## src/rtl/cache_line_fill.sv

```systemverilog
// Miss-service engine: optional dirty-victim write-back, then critical-word-first
// line refill from a word-wide memory bus, one word per request/response pair.
module cache_line_fill #(
    parameter  int ADDR_W     = 32,
    parameter  int LINE_WORDS = 4,
    localparam int OFS_W      = $clog2(LINE_WORDS)
) (
    input  logic              clk,
    input  logic              rst_n,
    input  logic              miss_req,
    input  logic [ADDR_W-1:0] miss_addr,
    input  logic              victim_dirty,
    input  logic [ADDR_W-1:0] victim_addr,
    output logic [OFS_W-1:0]  victim_widx,
    input  logic [31:0]       victim_rdata,
    output logic              fill_we,
    output logic [OFS_W-1:0]  fill_widx,
    output logic [31:0]       fill_wdata,
    output logic              miss_done,
    output logic              busy,
    output logic              mem_req,
    output logic              mem_we,
    output logic [ADDR_W-1:0] mem_addr,
    output logic [31:0]       mem_wdata,
    input  logic              mem_gnt,
    input  logic              mem_rvalid,
    input  logic [31:0]       mem_rdata
);
    localparam int              TAG_W = ADDR_W - OFS_W - 2;
    localparam logic [OFS_W:0]  LAST  = (OFS_W + 1)'(LINE_WORDS - 1);

    typedef enum logic [2:0] {IDLE, WB, RD_REQ, RD_WAIT, DONE} state_t;

    state_t           state, state_nxt;
    logic [OFS_W:0]   cnt, cnt_nxt;
    logic [TAG_W-1:0] miss_tag, victim_tag;
    logic [OFS_W-1:0] crit, rd_idx, wb_idx;
    logic             accept;

    // Only line-base and word-offset bits matter; byte offsets are dropped.
    logic unused_bits;
    assign unused_bits = ^{miss_addr[1:0], victim_addr[OFS_W+1:0]};

    assign wb_idx = cnt[OFS_W-1:0];
    assign rd_idx = crit + cnt[OFS_W-1:0];  // wraps mod LINE_WORDS by width

    always_ff @(posedge clk or negedge rst_n) begin
        if (!rst_n) begin
            state      <= IDLE;
            cnt        <= '0;
            miss_tag   <= '0;
            victim_tag <= '0;
            crit       <= '0;
        end else begin
            state <= state_nxt;
            cnt   <= cnt_nxt;
            if (accept) begin
                miss_tag   <= miss_addr[ADDR_W-1:OFS_W+2];
                victim_tag <= victim_addr[ADDR_W-1:OFS_W+2];
                crit       <= miss_addr[OFS_W+1:2];
            end
        end
    end

    always_comb begin
        state_nxt   = state;
        cnt_nxt     = cnt;
        accept      = 1'b0;
        victim_widx = '0;
        fill_we     = 1'b0;
        fill_widx   = '0;
        fill_wdata  = '0;
        miss_done   = 1'b0;
        mem_req     = 1'b0;
        mem_we      = 1'b0;
        mem_addr    = '0;
        mem_wdata   = '0;
        busy        = (state != IDLE);
        case (state)
            IDLE: begin
                if (miss_req) begin
                    accept    = 1'b1;
                    cnt_nxt   = '0;
                    state_nxt = victim_dirty ? WB : RD_REQ;
                end
            end
            WB: begin
                mem_req     = 1'b1;
                mem_we      = 1'b1;
                victim_widx = wb_idx;
                mem_addr    = {victim_tag, wb_idx, 2'b00};
                mem_wdata   = victim_rdata;
                if (mem_gnt) begin
                    if (cnt == LAST) begin
                        cnt_nxt   = '0;
                        state_nxt = RD_REQ;
                    end else begin
                        cnt_nxt = cnt + 1'b1;
                    end
                end
            end
            RD_REQ: begin
                mem_req  = 1'b1;
                mem_addr = {miss_tag, rd_idx, 2'b00};
                if (mem_gnt) state_nxt = RD_WAIT;
            end
            RD_WAIT: begin
                // Response data goes straight into the array; nothing is buffered.
                if (mem_rvalid) begin
                    fill_we    = 1'b1;
                    fill_widx  = rd_idx;
                    fill_wdata = mem_rdata;
                    cnt_nxt    = cnt + 1'b1;
                    state_nxt  = (cnt == LAST) ? DONE : RD_REQ;
                end
            end
            DONE: begin
                miss_done = 1'b1;
                state_nxt = IDLE;
            end
            default: state_nxt = IDLE;
        endcase
    end
endmodule

```

## config.mk

```make
export PLATFORM = asap7
export DESIGN_NAME = cache_line_fill
export DESIGN_NICKNAME = d
export VERILOG_FILES = /design/src/rtl/cache_line_fill.sv
export SDC_FILE = /design/constraint.sdc
export NUM_CORES = 1
export LEC_CHECK = 0
export BUFFER_PORTS_ARGS = -buffer_cell BUFx2_ASAP7_75t_R
export CAP_MARGIN = 20
export CORE_MARGIN = 1
export CORE_UTILIZATION = 50
export CORNER = WC
export CTS_CLUSTER_DIAMETER = 50
export DETAILED_ROUTE_END_ITERATION = 8
export PLACE_DENSITY_LB_ADDON = 0.15
export SLEW_MARGIN = 10
export SYNTH_ARGS = -nofsm -noshare
export SYNTH_HDL_FRONTEND = slang
export SYNTH_SLANG_ARGS = --single-unit
```

## constraint.sdc

```tcl
# times in ps, capacitances in fF
create_clock -name clk -period 985 [get_ports clk]
set_input_delay 295.5 -clock clk [delete_from_list [all_inputs] [get_ports clk]]
set_output_delay 295.5 -clock clk [all_outputs]
set_load 5 [all_outputs]
```

==> results.md, run 1 <==
- Mean Syn Cell Area: 0.1469 um^2
- Hpwl dp: 1.021 mm
- Core ar.: 106.4 um^2
- CTS Sinks: 64
- Post-CTS Hold Fix Bufs: 0
- Worst-skew pair later-pin latency: 95 ps
- Postcts setup bufs: 0
- Final WS setup: 91.98 ps
- Total negative setup slack: 0 ps
- Internal: 0.0002247 W
- Switch Pwr: 0.0001928 W
- WP data arrival: 598 ps
- Combinational power share: 0.592
- Worst-margin pin slew: 267.4 ps
- Slew Limit Headroom: 0.1645
- WS Path Type: reg -> out
- Layout area overhead: 38.07%
- Async set or reset register ratio after synthesis: 1.000
- Nets: 783
- CTS tree: done
- Number of remaining DRC errors: 0
- Overall routing resource usage: 0.1017
- DR pass1 iterations: 4
- Initial DRC count: 82
- Total gr overflow: 0
- Mean number of vias per cell: 6.023
- Clock power share: 0.096
- Cell Area, Synth: 54.08 um^2
- Worst-case clock buffer depth: 2
- Detail Route Antenna Nets: 0
- Root Buffer: BUFx2
- Fill count: 616
- M3 WL: 562 um
- Finished Layout Cells: 730
- Routability cong.: 0.5787
- Place WS: 125.3 ps
- Final setup skew: 9.065 ps
- First-pass GRT wire length: 2.009 mm
- Antenna diodes: 0
- Crit start category: flip-flop
- Yosys warning total: 1
- Flops & latches, synth: 64
- IO Port Bufs: 230
- Switching portion of total power: 0.4609
- Wire per inst: 1.795 um
- Final worst path period share: 0.9066
- Pwr dens: 5604 nW/um^2
- Core Rows: 38
- LEAKAGE: 845.3 nW
- Status: completed
- CP max FO: 15
- Initial core utilization: 0.5084
- Die height: 12.40 um
- Tmin final: 893.0 ps
- CTS resizes: 0
- Sequential share of power: 0.312
- Final hold vios: 0
- Final setup viols: 0
- Largest net degree at the start of global routing: 76
- Clock transition at path regs: 51 ps
- Max_cap viols: 0
- Sequential area share after synthesis: 0.4486
- DR WL M4: 200 um
- Peak VDD IR: 2.894 mV
- Die area: 153.7 um^2
- Number of global-route vias before repair: 4267
- CP endpoint kind: output port
- Detailed Route WL: 1.310 mm
- Highest Clock Rate: 1.120 GHz
- Worst EP required: 690 ps
- Die Wd: 12.40 um
- Top_reg_cell synth: DFFASRHQNx1
- Fin. max-slew vios: 0
- DRT M2 WL: 455 um
- Layout cell share with drive strength beyond 1: 0.5245
- CTS buffer count: 9
- H-tree levels: 3
- Worst hold path type: reg -> reg
- Placed cells: 714
- Via Count: 4397
- RSZ-0062 raised after global routing: no
- IO Count: 239
- Post-synthesis cell type count: 36
- Post-Synthesis Cells: 368
## sequential cells by signal, indices dropped and copies added (netlist names)
| register | flops |
|---|---|
| crit | 2 |
| state | 3 |
| victim_tag | 28 |
| cnt | 3 |
| miss_tag | 28 |
## final cells by class
type | instances | area (um^2) | share of cell area
clock inverters | 3 | 0.2770 | 0.003710
clock buffers | 13 | 1.283 | 0.01718
repair buffers | 237 | 17.36 | 0.2326
tie cells | 66 | 2.887 | 0.03866
multi-input cells | 261 | 25.84 | 0.3460
inverters | 10 | 0.5395 | 0.007225
flip-flops and latches | 64 | 24.26 | 0.3249
well taps | 76 | 2.216 | 0.02968
## critical path, cell delays in order, from the launching register on
cell and delay, ps:
DFFASRHQNx1 166, INVx2 65, OR3x1 54, BUFx2 99, OAI21x1 35, AO21x1 38
BUFx2 42
## synth_stat cells, types with 2 or more instances
cell          n  area (um^2)
BUFx6f        6       0.8748
DFFASRHQNx1  64        24.26
OR4x1         2       0.2041
AOI21x1       2       0.2333
OR3x1         4       0.3499
BUFx12f       2       0.5249
OAI22x1      28        4.082
BUFx3        13        1.137
XOR2x2        2       0.3208
NOR2x1       60        5.249
AND2x2       73        6.386
AND3x1        7       0.6124
BUFx2         8       0.5832
AND4x2        2       0.2333
OR4x2         2       0.2333
OAI21x1       2       0.2333
XNOR2x2       2       0.3208
AND5x1        2       0.2333
AO21x1       63        5.511
INVx1         7       0.3062
BUFx4f        2       0.2333
## logic make-up (layout without fill, tap and decap cells)
kind of cell	after synthesis	count (layout)	synth area share
DFF	64	64	0.4486
buffers and inverters	41	263	0.07199
other	2	66	0.001618
AOI/OAI and AO/OA	101	101	0.2033
and+or+nand+nor	156	156	0.2626
xor gates and xnor gates	4	4	0.01186
## power groups by stage
stage / registers (W) / clock network [W] / logic (W)
detailed placement: 0.000132 / 0 / 0.000248
finish: 0.000131 / 0.0000402 / 0.000248
global placement: 0.000131 / 0 / 0.000246
floorplan: 0.000127 / 0 / 0.000210
global route: 0.000133 / 0.0000427 / 0.000258
CTS: 0.000131 / 0.0000407 / 0.000249
## stage by stage
step             util   power, W  area, um^2  hold WS [ps]
6_report       0.7019  0.0004184       74.66         110.0
5_1_grt        0.7019  0.0004340       74.66         113.9
2_1_floorplan       -  0.0003370       56.88         104.4
3_5_place_dp   0.6872  0.0003804       73.10         109.6
3_3_place_gp   0.6872  0.0003777       73.10         109.1
4_1_cts        0.7019  0.0004202       74.66         109.1
## layer usage
layer,share of wire,global-route usage
M3,0.43,0.1817
M2,0.35,0.2271
M6,0,0
M5,0.069,0.04627
M7,0,0
M4,0.15,0.05316
## cells in the final DEF, fill, tap and decap left out
cell and instances:
AND2x2 73, AND2x4 1, AND3x1 7, AND4x1 1
AND4x2 2, AND5x1 2, AND5x2 1, AO211x2 1
AO21x1 63, AO221x2 1, AOI211x1 1, AOI21x1 2
AOI22x1 1, BUFx10 1, BUFx2 245, BUFx3 1
BUFx6f 1, BUFx8 2, DFFASRHQNx1 64, INVx1 7
INVx2 1, INVx3 2, INVx5 3, NOR2x1 60
NOR3x1 1, OA211x2 1, OA21x2 1, OAI21x1 2
OAI22x1 28, OR3x1 4, OR4x1 2, OR4x2 2
TIEHIx1 64, TIELOx1 2, XNOR2x2 2, XOR2x2 2
## path summary, 6_finish.rpt
| kind | cells past startpoint | slack (ps) | to | start |
|---|---|---|---|---|
| max | 6 | 92 | mem_addr[3] | state[1]$_DFFE_PN0P_ |
| min | 2 | 110 | cnt[2]$_DFFE_PN0P_ | cnt[2]$_DFFE_PN0P_ |
| max reg2reg | 4 | 411 | victim_tag[17]$_DFFE_PN0P_ | state[0]$_DFFE_PN0P_ |
| min in group asynchronous | 1 | 212 | victim_tag[22]$_DFFE_PN0P_ | rst_n |
| max in group asynchronous | 2 | 572 | miss_tag[14]$_DFFE_PN0P_ | rst_n |
| min reg2reg | 2 | 110 | cnt[2]$_DFFE_PN0P_ | cnt[2]$_DFFE_PN0P_ |
Note: power is estimated with default switching activity, not from simulation.
==> inputs of run 2 (changes only) <==
- GPL_TIMING_DRIVEN: default -> 0
==> run 2 against run 1 <==
Non-clock buffer count rose by 26. Sequential power barely moved. Sequential cell count did not move. Global-route usage rose by 0.64 points. Clock power fell by 7.7%. Register-to-register slack improved by 190 ps. Critical endpoint is now fill_wdata[23]. Largest cell class unchanged. Largest power group unchanged.
==> results.md, run 2 (synthesis gave the netlist of run 1 again) <==
- Overall routing resource usage: 0.1081
- Number of global-route vias before repair: 4523
- M4 Use GR: 0.04895
- WP data arrival: 535 ps
- Worst hold path type: reg -> reg
- Routability cong.: 0.5647
- Final total power: 0.0004335 W
- Worst-case clock buffer depth: 2
- Core ar.: 106.4 um^2
- Final setup viols: 0
- Detail Route Antenna Nets: 0
- CTS buffer count: 9
- RSZ-0062 raised after global routing: no
- WS Path Type: in -> out
- Reg area: 24.26 um^2
- Die height: 12.40 um
- Post-CTS Hold Fix Bufs: 0
- Worst-margin pin slew: 88.02 ps
- Top Registers: miss_tag: 28 flops, victim_tag: 28 flops
- Hpwl dp: 1.130 mm
- Slew Limit Headroom: 0.7249
- Total negative setup slack: 0 ps
- Commonest non-fill, non-tap cells in the layout: 246 x BUFx2, 73 x AND2x2, 64 x DFFASRHQNx1, 64 x TIEHIx1, 63 x AO21x1
- Core Rows: 38
- Postcts setup bufs: 0
- Total gr overflow: 0
- Detailed Route WL: 1.396 mm
- CTS Sinks: 64
- Mean number of vias per cell: 6.210
- Top Usage Layer GRT: M2
- Antenna diodes: 0
- GR Util M2: 0.2391
- Final worst path period share: 0.8429
- CP endpoint kind: output port
- LEAKAGE: 931.3 nW
- Root Buffer: BUFx2
- IO Port Bufs: 230
- Layout area overhead: 44.03%
- Worst-skew pair later-pin latency: 94 ps
- Die Wd: 12.40 um
- M3 GRT Util: 0.2071
- Final setup skew: 8.613 ps
- Area of the multi-input gates: 25.84 um^2
- Fin. max-slew vios: 0
- Crit start category: input pin
- Die area: 153.7 um^2
- Max_cap viols: 0
- Pwr dens: 5565 nW/um^2
- Worst EP required: 690 ps
- Commonest non-fill, non-tap cell in the layout: BUFx2
- CTS resizes: 0
- Largest net degree at the start of global routing: 28
- DR pass1 iterations: 4
- Initial core utilization: 0.5084
- Clock transition at path regs: 47 ps
- CTS tree: done
- Nets: 809
- Final hold vios: 0
- Highest Clock Rate: 1.204 GHz
- IO Count: 239
- H-tree levels: 3
- First-pass GRT wire length: 2.140 mm
- Fill count: 577
- Status: completed
- CP max FO: 10
- Wire per inst: 1.851 um
- Initial DRC count: 66
- Peak VDD IR: 2.534 mV
- Number of remaining DRC errors: 0
- Tmin final: 830.2 ps
- Via Count: 4682
- Layout cell share with drive strength beyond 1: 0.5413
-- run 2: metal layers --
metal | wire length, um | vias to the layer above
M6 | 0 | 0
M3 | 638 | 424
M7 | 0 | -
M4 | 209 | 113
M5 | 82 | 0
M1 | - | 1780
M2 | 465 | 2365
-- run 2: path summary, 6_finish.rpt --
path	cells after the start	slack (ps)	startpoint	endpoint
max	5	155	mem_rvalid	fill_wdata[23]
max reg2reg	5	604	state[1]$_DFFE_PN0P_	state[0]$_DFFE_PN0P_
max in group asynchronous	2	696	rst_n	victim_tag[6]$_DFFE_PN0P_
min reg2reg	2	111	cnt[2]$_DFFE_PN0P_	cnt[2]$_DFFE_PN0P_
min	2	111	cnt[2]$_DFFE_PN0P_	cnt[2]$_DFFE_PN0P_
min in group asynchronous	1	191	rst_n	victim_tag[25]$_DFFE_PN0P_
-- run 2: final cells by class --
type	count	area share
inverter	10	0.006926
timing repair buffer	232	0.2237
buffer	31	0.04306
sequential	64	0.3115
multi-input combinational	261	0.3317
clock buffer	12	0.01554
tap	76	0.02845
clock inverter	2	0.002059
tie	66	0.03706
-- run 2: report_power, final --
part | internal, W | total [W] | switching (W)
sequential | 0.000101 | 0.000128 | 0.0000270
combinational | 0.000119 | 0.000268 | 0.000149
clock | 0.0000166 | 0.0000371 | 0.0000205
-- run 2: critical path, stage by stage --
cell	delay (ps)
BUFx2	35
AND4x2	87
BUFx6f	44
AND2x2	30
BUFx2	40
-- run 2: metrics by stage --
stage	worst slack [ps]	utilization	cells	cell area, um^2	hold WS (ps)
floorplan	232.8	-	432	56.88	104.4
global placement	157.8	0.7131	738	75.86	109.9
detailed placement	154.5	0.7193	740	76.52	110.3
CTS	153.7	0.7322	754	77.89	110.4
global route	145.4	0.7322	754	77.89	118.0
finish	154.8	0.7322	754	77.89	110.7
==> inputs of run 3 (changes only) <==
- CORE_UTILIZATION: 50 -> 42
- clock period: 985 -> 690 ps (I/O delays scaled with it)
==> run 3 against run 2 <==
Clock power increased by 74%. First-iteration DRC count down 1.5%. Die area grew 16%. Count of clock-buffer cells in the layout rose by 3. Cell area grew 3.6%. Via count up 1.9%. Final cell count rose by 3.4%. Critical path depth rose by 1. Sequential share of layout area is 1.1 points lower. Critical path type is now reg -> out. Critical endpoint is now mem_addr[26]. Largest cell class unchanged.
==> results.md, run 3 (synthesis gave the netlist of run 1 again) <==
- Status: completed
- Reg area: 24.26 um^2
- Critical Path Most Common Cell: BUFx6f
- Worst EP required: 483 ps
- Slew Limit Headroom: 0.7278
- First-pass GRT wire length: 2.277 mm
- Final total power: 0.0006508 W
- Top Registers: miss_tag: 28 flops, victim_tag: 28 flops
- Final worst path period share: 0.9769
- IO Port Bufs: 230
- Initial DRC count: 65
- Worst-skew pair later-pin latency: 89 ps
- Fin util: 0.6458
- Mean number of vias per cell: 6.115
- Core Rows: 41
- Pwr dens: 8066 nW/um^2
- Area of the multi-input gates: 25.84 um^2
- Max_cap viols: 0
- Highest Clock Rate: 1.483 GHz
- Number of global-route vias before repair: 4668
- WS Path Type: reg -> out
- Final hold vios: 0
- Hpwl dp: 1.187 mm
- Fill count: 697
- Number of remaining DRC errors: 0
- Worst hold path type: reg -> reg
- Root Buffer: BUFx4
- Die Wd: 13.35 um
- Core ar.: 124.9 um^2
- Antenna diodes: 0
- Worst-margin pin slew: 87.09 ps
- Worst-case clock buffer depth: 2
- CTS tree: done
- Final WS setup: 15.91 ps
- Largest net degree at the start of global routing: 27
- CP endpoint kind: output port
- Post-CTS Hold Fix Bufs: 0
- Die area: 178.1 um^2
- Initial core utilization: 0.4328
- CTS Sinks: 64
- Fin. max-slew vios: 0
- Detailed Route WL: 1.476 mm
- Place WS: 36.20 ps
- Nets: 827
- Commonest non-fill, non-tap cell in the layout: BUFx2
- Overall routing resource usage: 0.09924
- WP data arrival: 467 ps
- CP max FO: 10
- Final setup skew: 6.869 ps
- Register-to-register setup slack: 280 ps
- Layout cell share with drive strength beyond 1: 0.5559
- Wire per inst: 1.892 um
- Final setup viols: 0
- Crit start category: flip-flop
- Peak VDD IR: 4.533 mV
- LEAKAGE: 1010 nW
- Layout area overhead: 49.21%
- H-tree levels: 3
- DR pass1 iterations: 3
- Routability cong.: 0.5329
- CTS buffer count: 9
- Commonest non-fill, non-tap cells in the layout: 219 x BUFx2, 73 x AND2x2, 64 x DFFASRHQNx1, 64 x TIEHIx1, 63 x AO21x1
- Die height: 13.35 um
- Slowest-stage cell, CP: DFFASRHQNx1
- IO Count: 239
- Crit-path cells: BUFx6f -> OR3x1 -> BUFx4f -> BUFx6f -> OAI22x1 -> BUFx3
- Tmin final: 674.1 ps
- Via Count: 4770
- Clock transition at path regs: 31 ps
- Detail Route Antenna Nets: 0
- Max incr delay on CP: 118 ps
- Total gr overflow: 0
-- run 3: cell count changes in the layout (fill, tap and decap cells not counted), moves of 2 or more --
cell,before,now
BUFx4,0,9
BUFx6f,6,8
BUFx2,246,219
BUFx3,14,50
-- run 3: critical path, delay by kind of cell, from the launching register on --
kind,cells,cell delay [ps]
flops,1,118
simple gates,1,54
compound gates,1,24
buf+inv,4,179
-- run 3: cell type report --
class	count	area share
clock inverter	1	0.001084
tap	82	0.02963
sequential	64	0.3007
inverter	10	0.006867
buffer	31	0.04409
clock buffer	15	0.02132
multi-input combinational	261	0.3202
timing repair buffer	250	0.2403
tie	66	0.03578
-- run 3: stage by stage --
step,setup TNS [ps],hold WS (ps),cell area (um^2),std cells
finish,0,111.1,80.69,780
floorplan,0,104.4,56.88,432
global route,-10.80,110.3,80.69,780
global placement,0,108.7,76.03,744
detailed placement,0,110.3,76.69,746
CTS,0,110.4,78.95,767
-- run 3: where the power goes --
group | total, W | internal [W] | leakage [nW] | switching [W]
registers | 0.000183 | 0.000144 | 148 | 0.0000387
logic | 0.000403 | 0.000185 | 831 | 0.000217
clock network | 0.0000647 | 0.0000354 | 30.9 | 0.0000293
-- run 3: final timing paths --
kind | from | end | depth (start not counted)
min in group asynchronous | rst_n | victim_tag[23]$_DFFE_PN0P_ | 1
max | state[1]$_DFFE_PN0P_ | mem_addr[26] | 6
max reg2reg | state[1]$_DFFE_PN0P_ | state[0]$_DFFE_PN0P_ | 6
min reg2reg | cnt[2]$_DFFE_PN0P_ | cnt[2]$_DFFE_PN0P_ | 2
min | cnt[2]$_DFFE_PN0P_ | cnt[2]$_DFFE_PN0P_ | 2
max in group asynchronous | rst_n | miss_tag[10]$_DFFE_PN0P_ | 2
-- run 3: timing repair --
| item | in CTS | in global routing |
|---|---|---|
| setup buffers | 5 | 11 |
| gates resized for setup | 4 | 38 |
| pin swaps | 1 | 0 |
| gates cloned | 0 | 2 |
| endpoints found under the setup margin | 68 | 59 |
-- run 3: metal layers --
metal	share of wire	wire length, um	track usage	vias to the layer above
M7	0	0	0	-
M6	0	0	0	0
M5	0.062	92	0.04453	0
M4	0.13	190	0.04005	114
M3	0.45	663	0.1838	412
M2	0.36	529	0.2241	2426
M1	-	-	-	1818
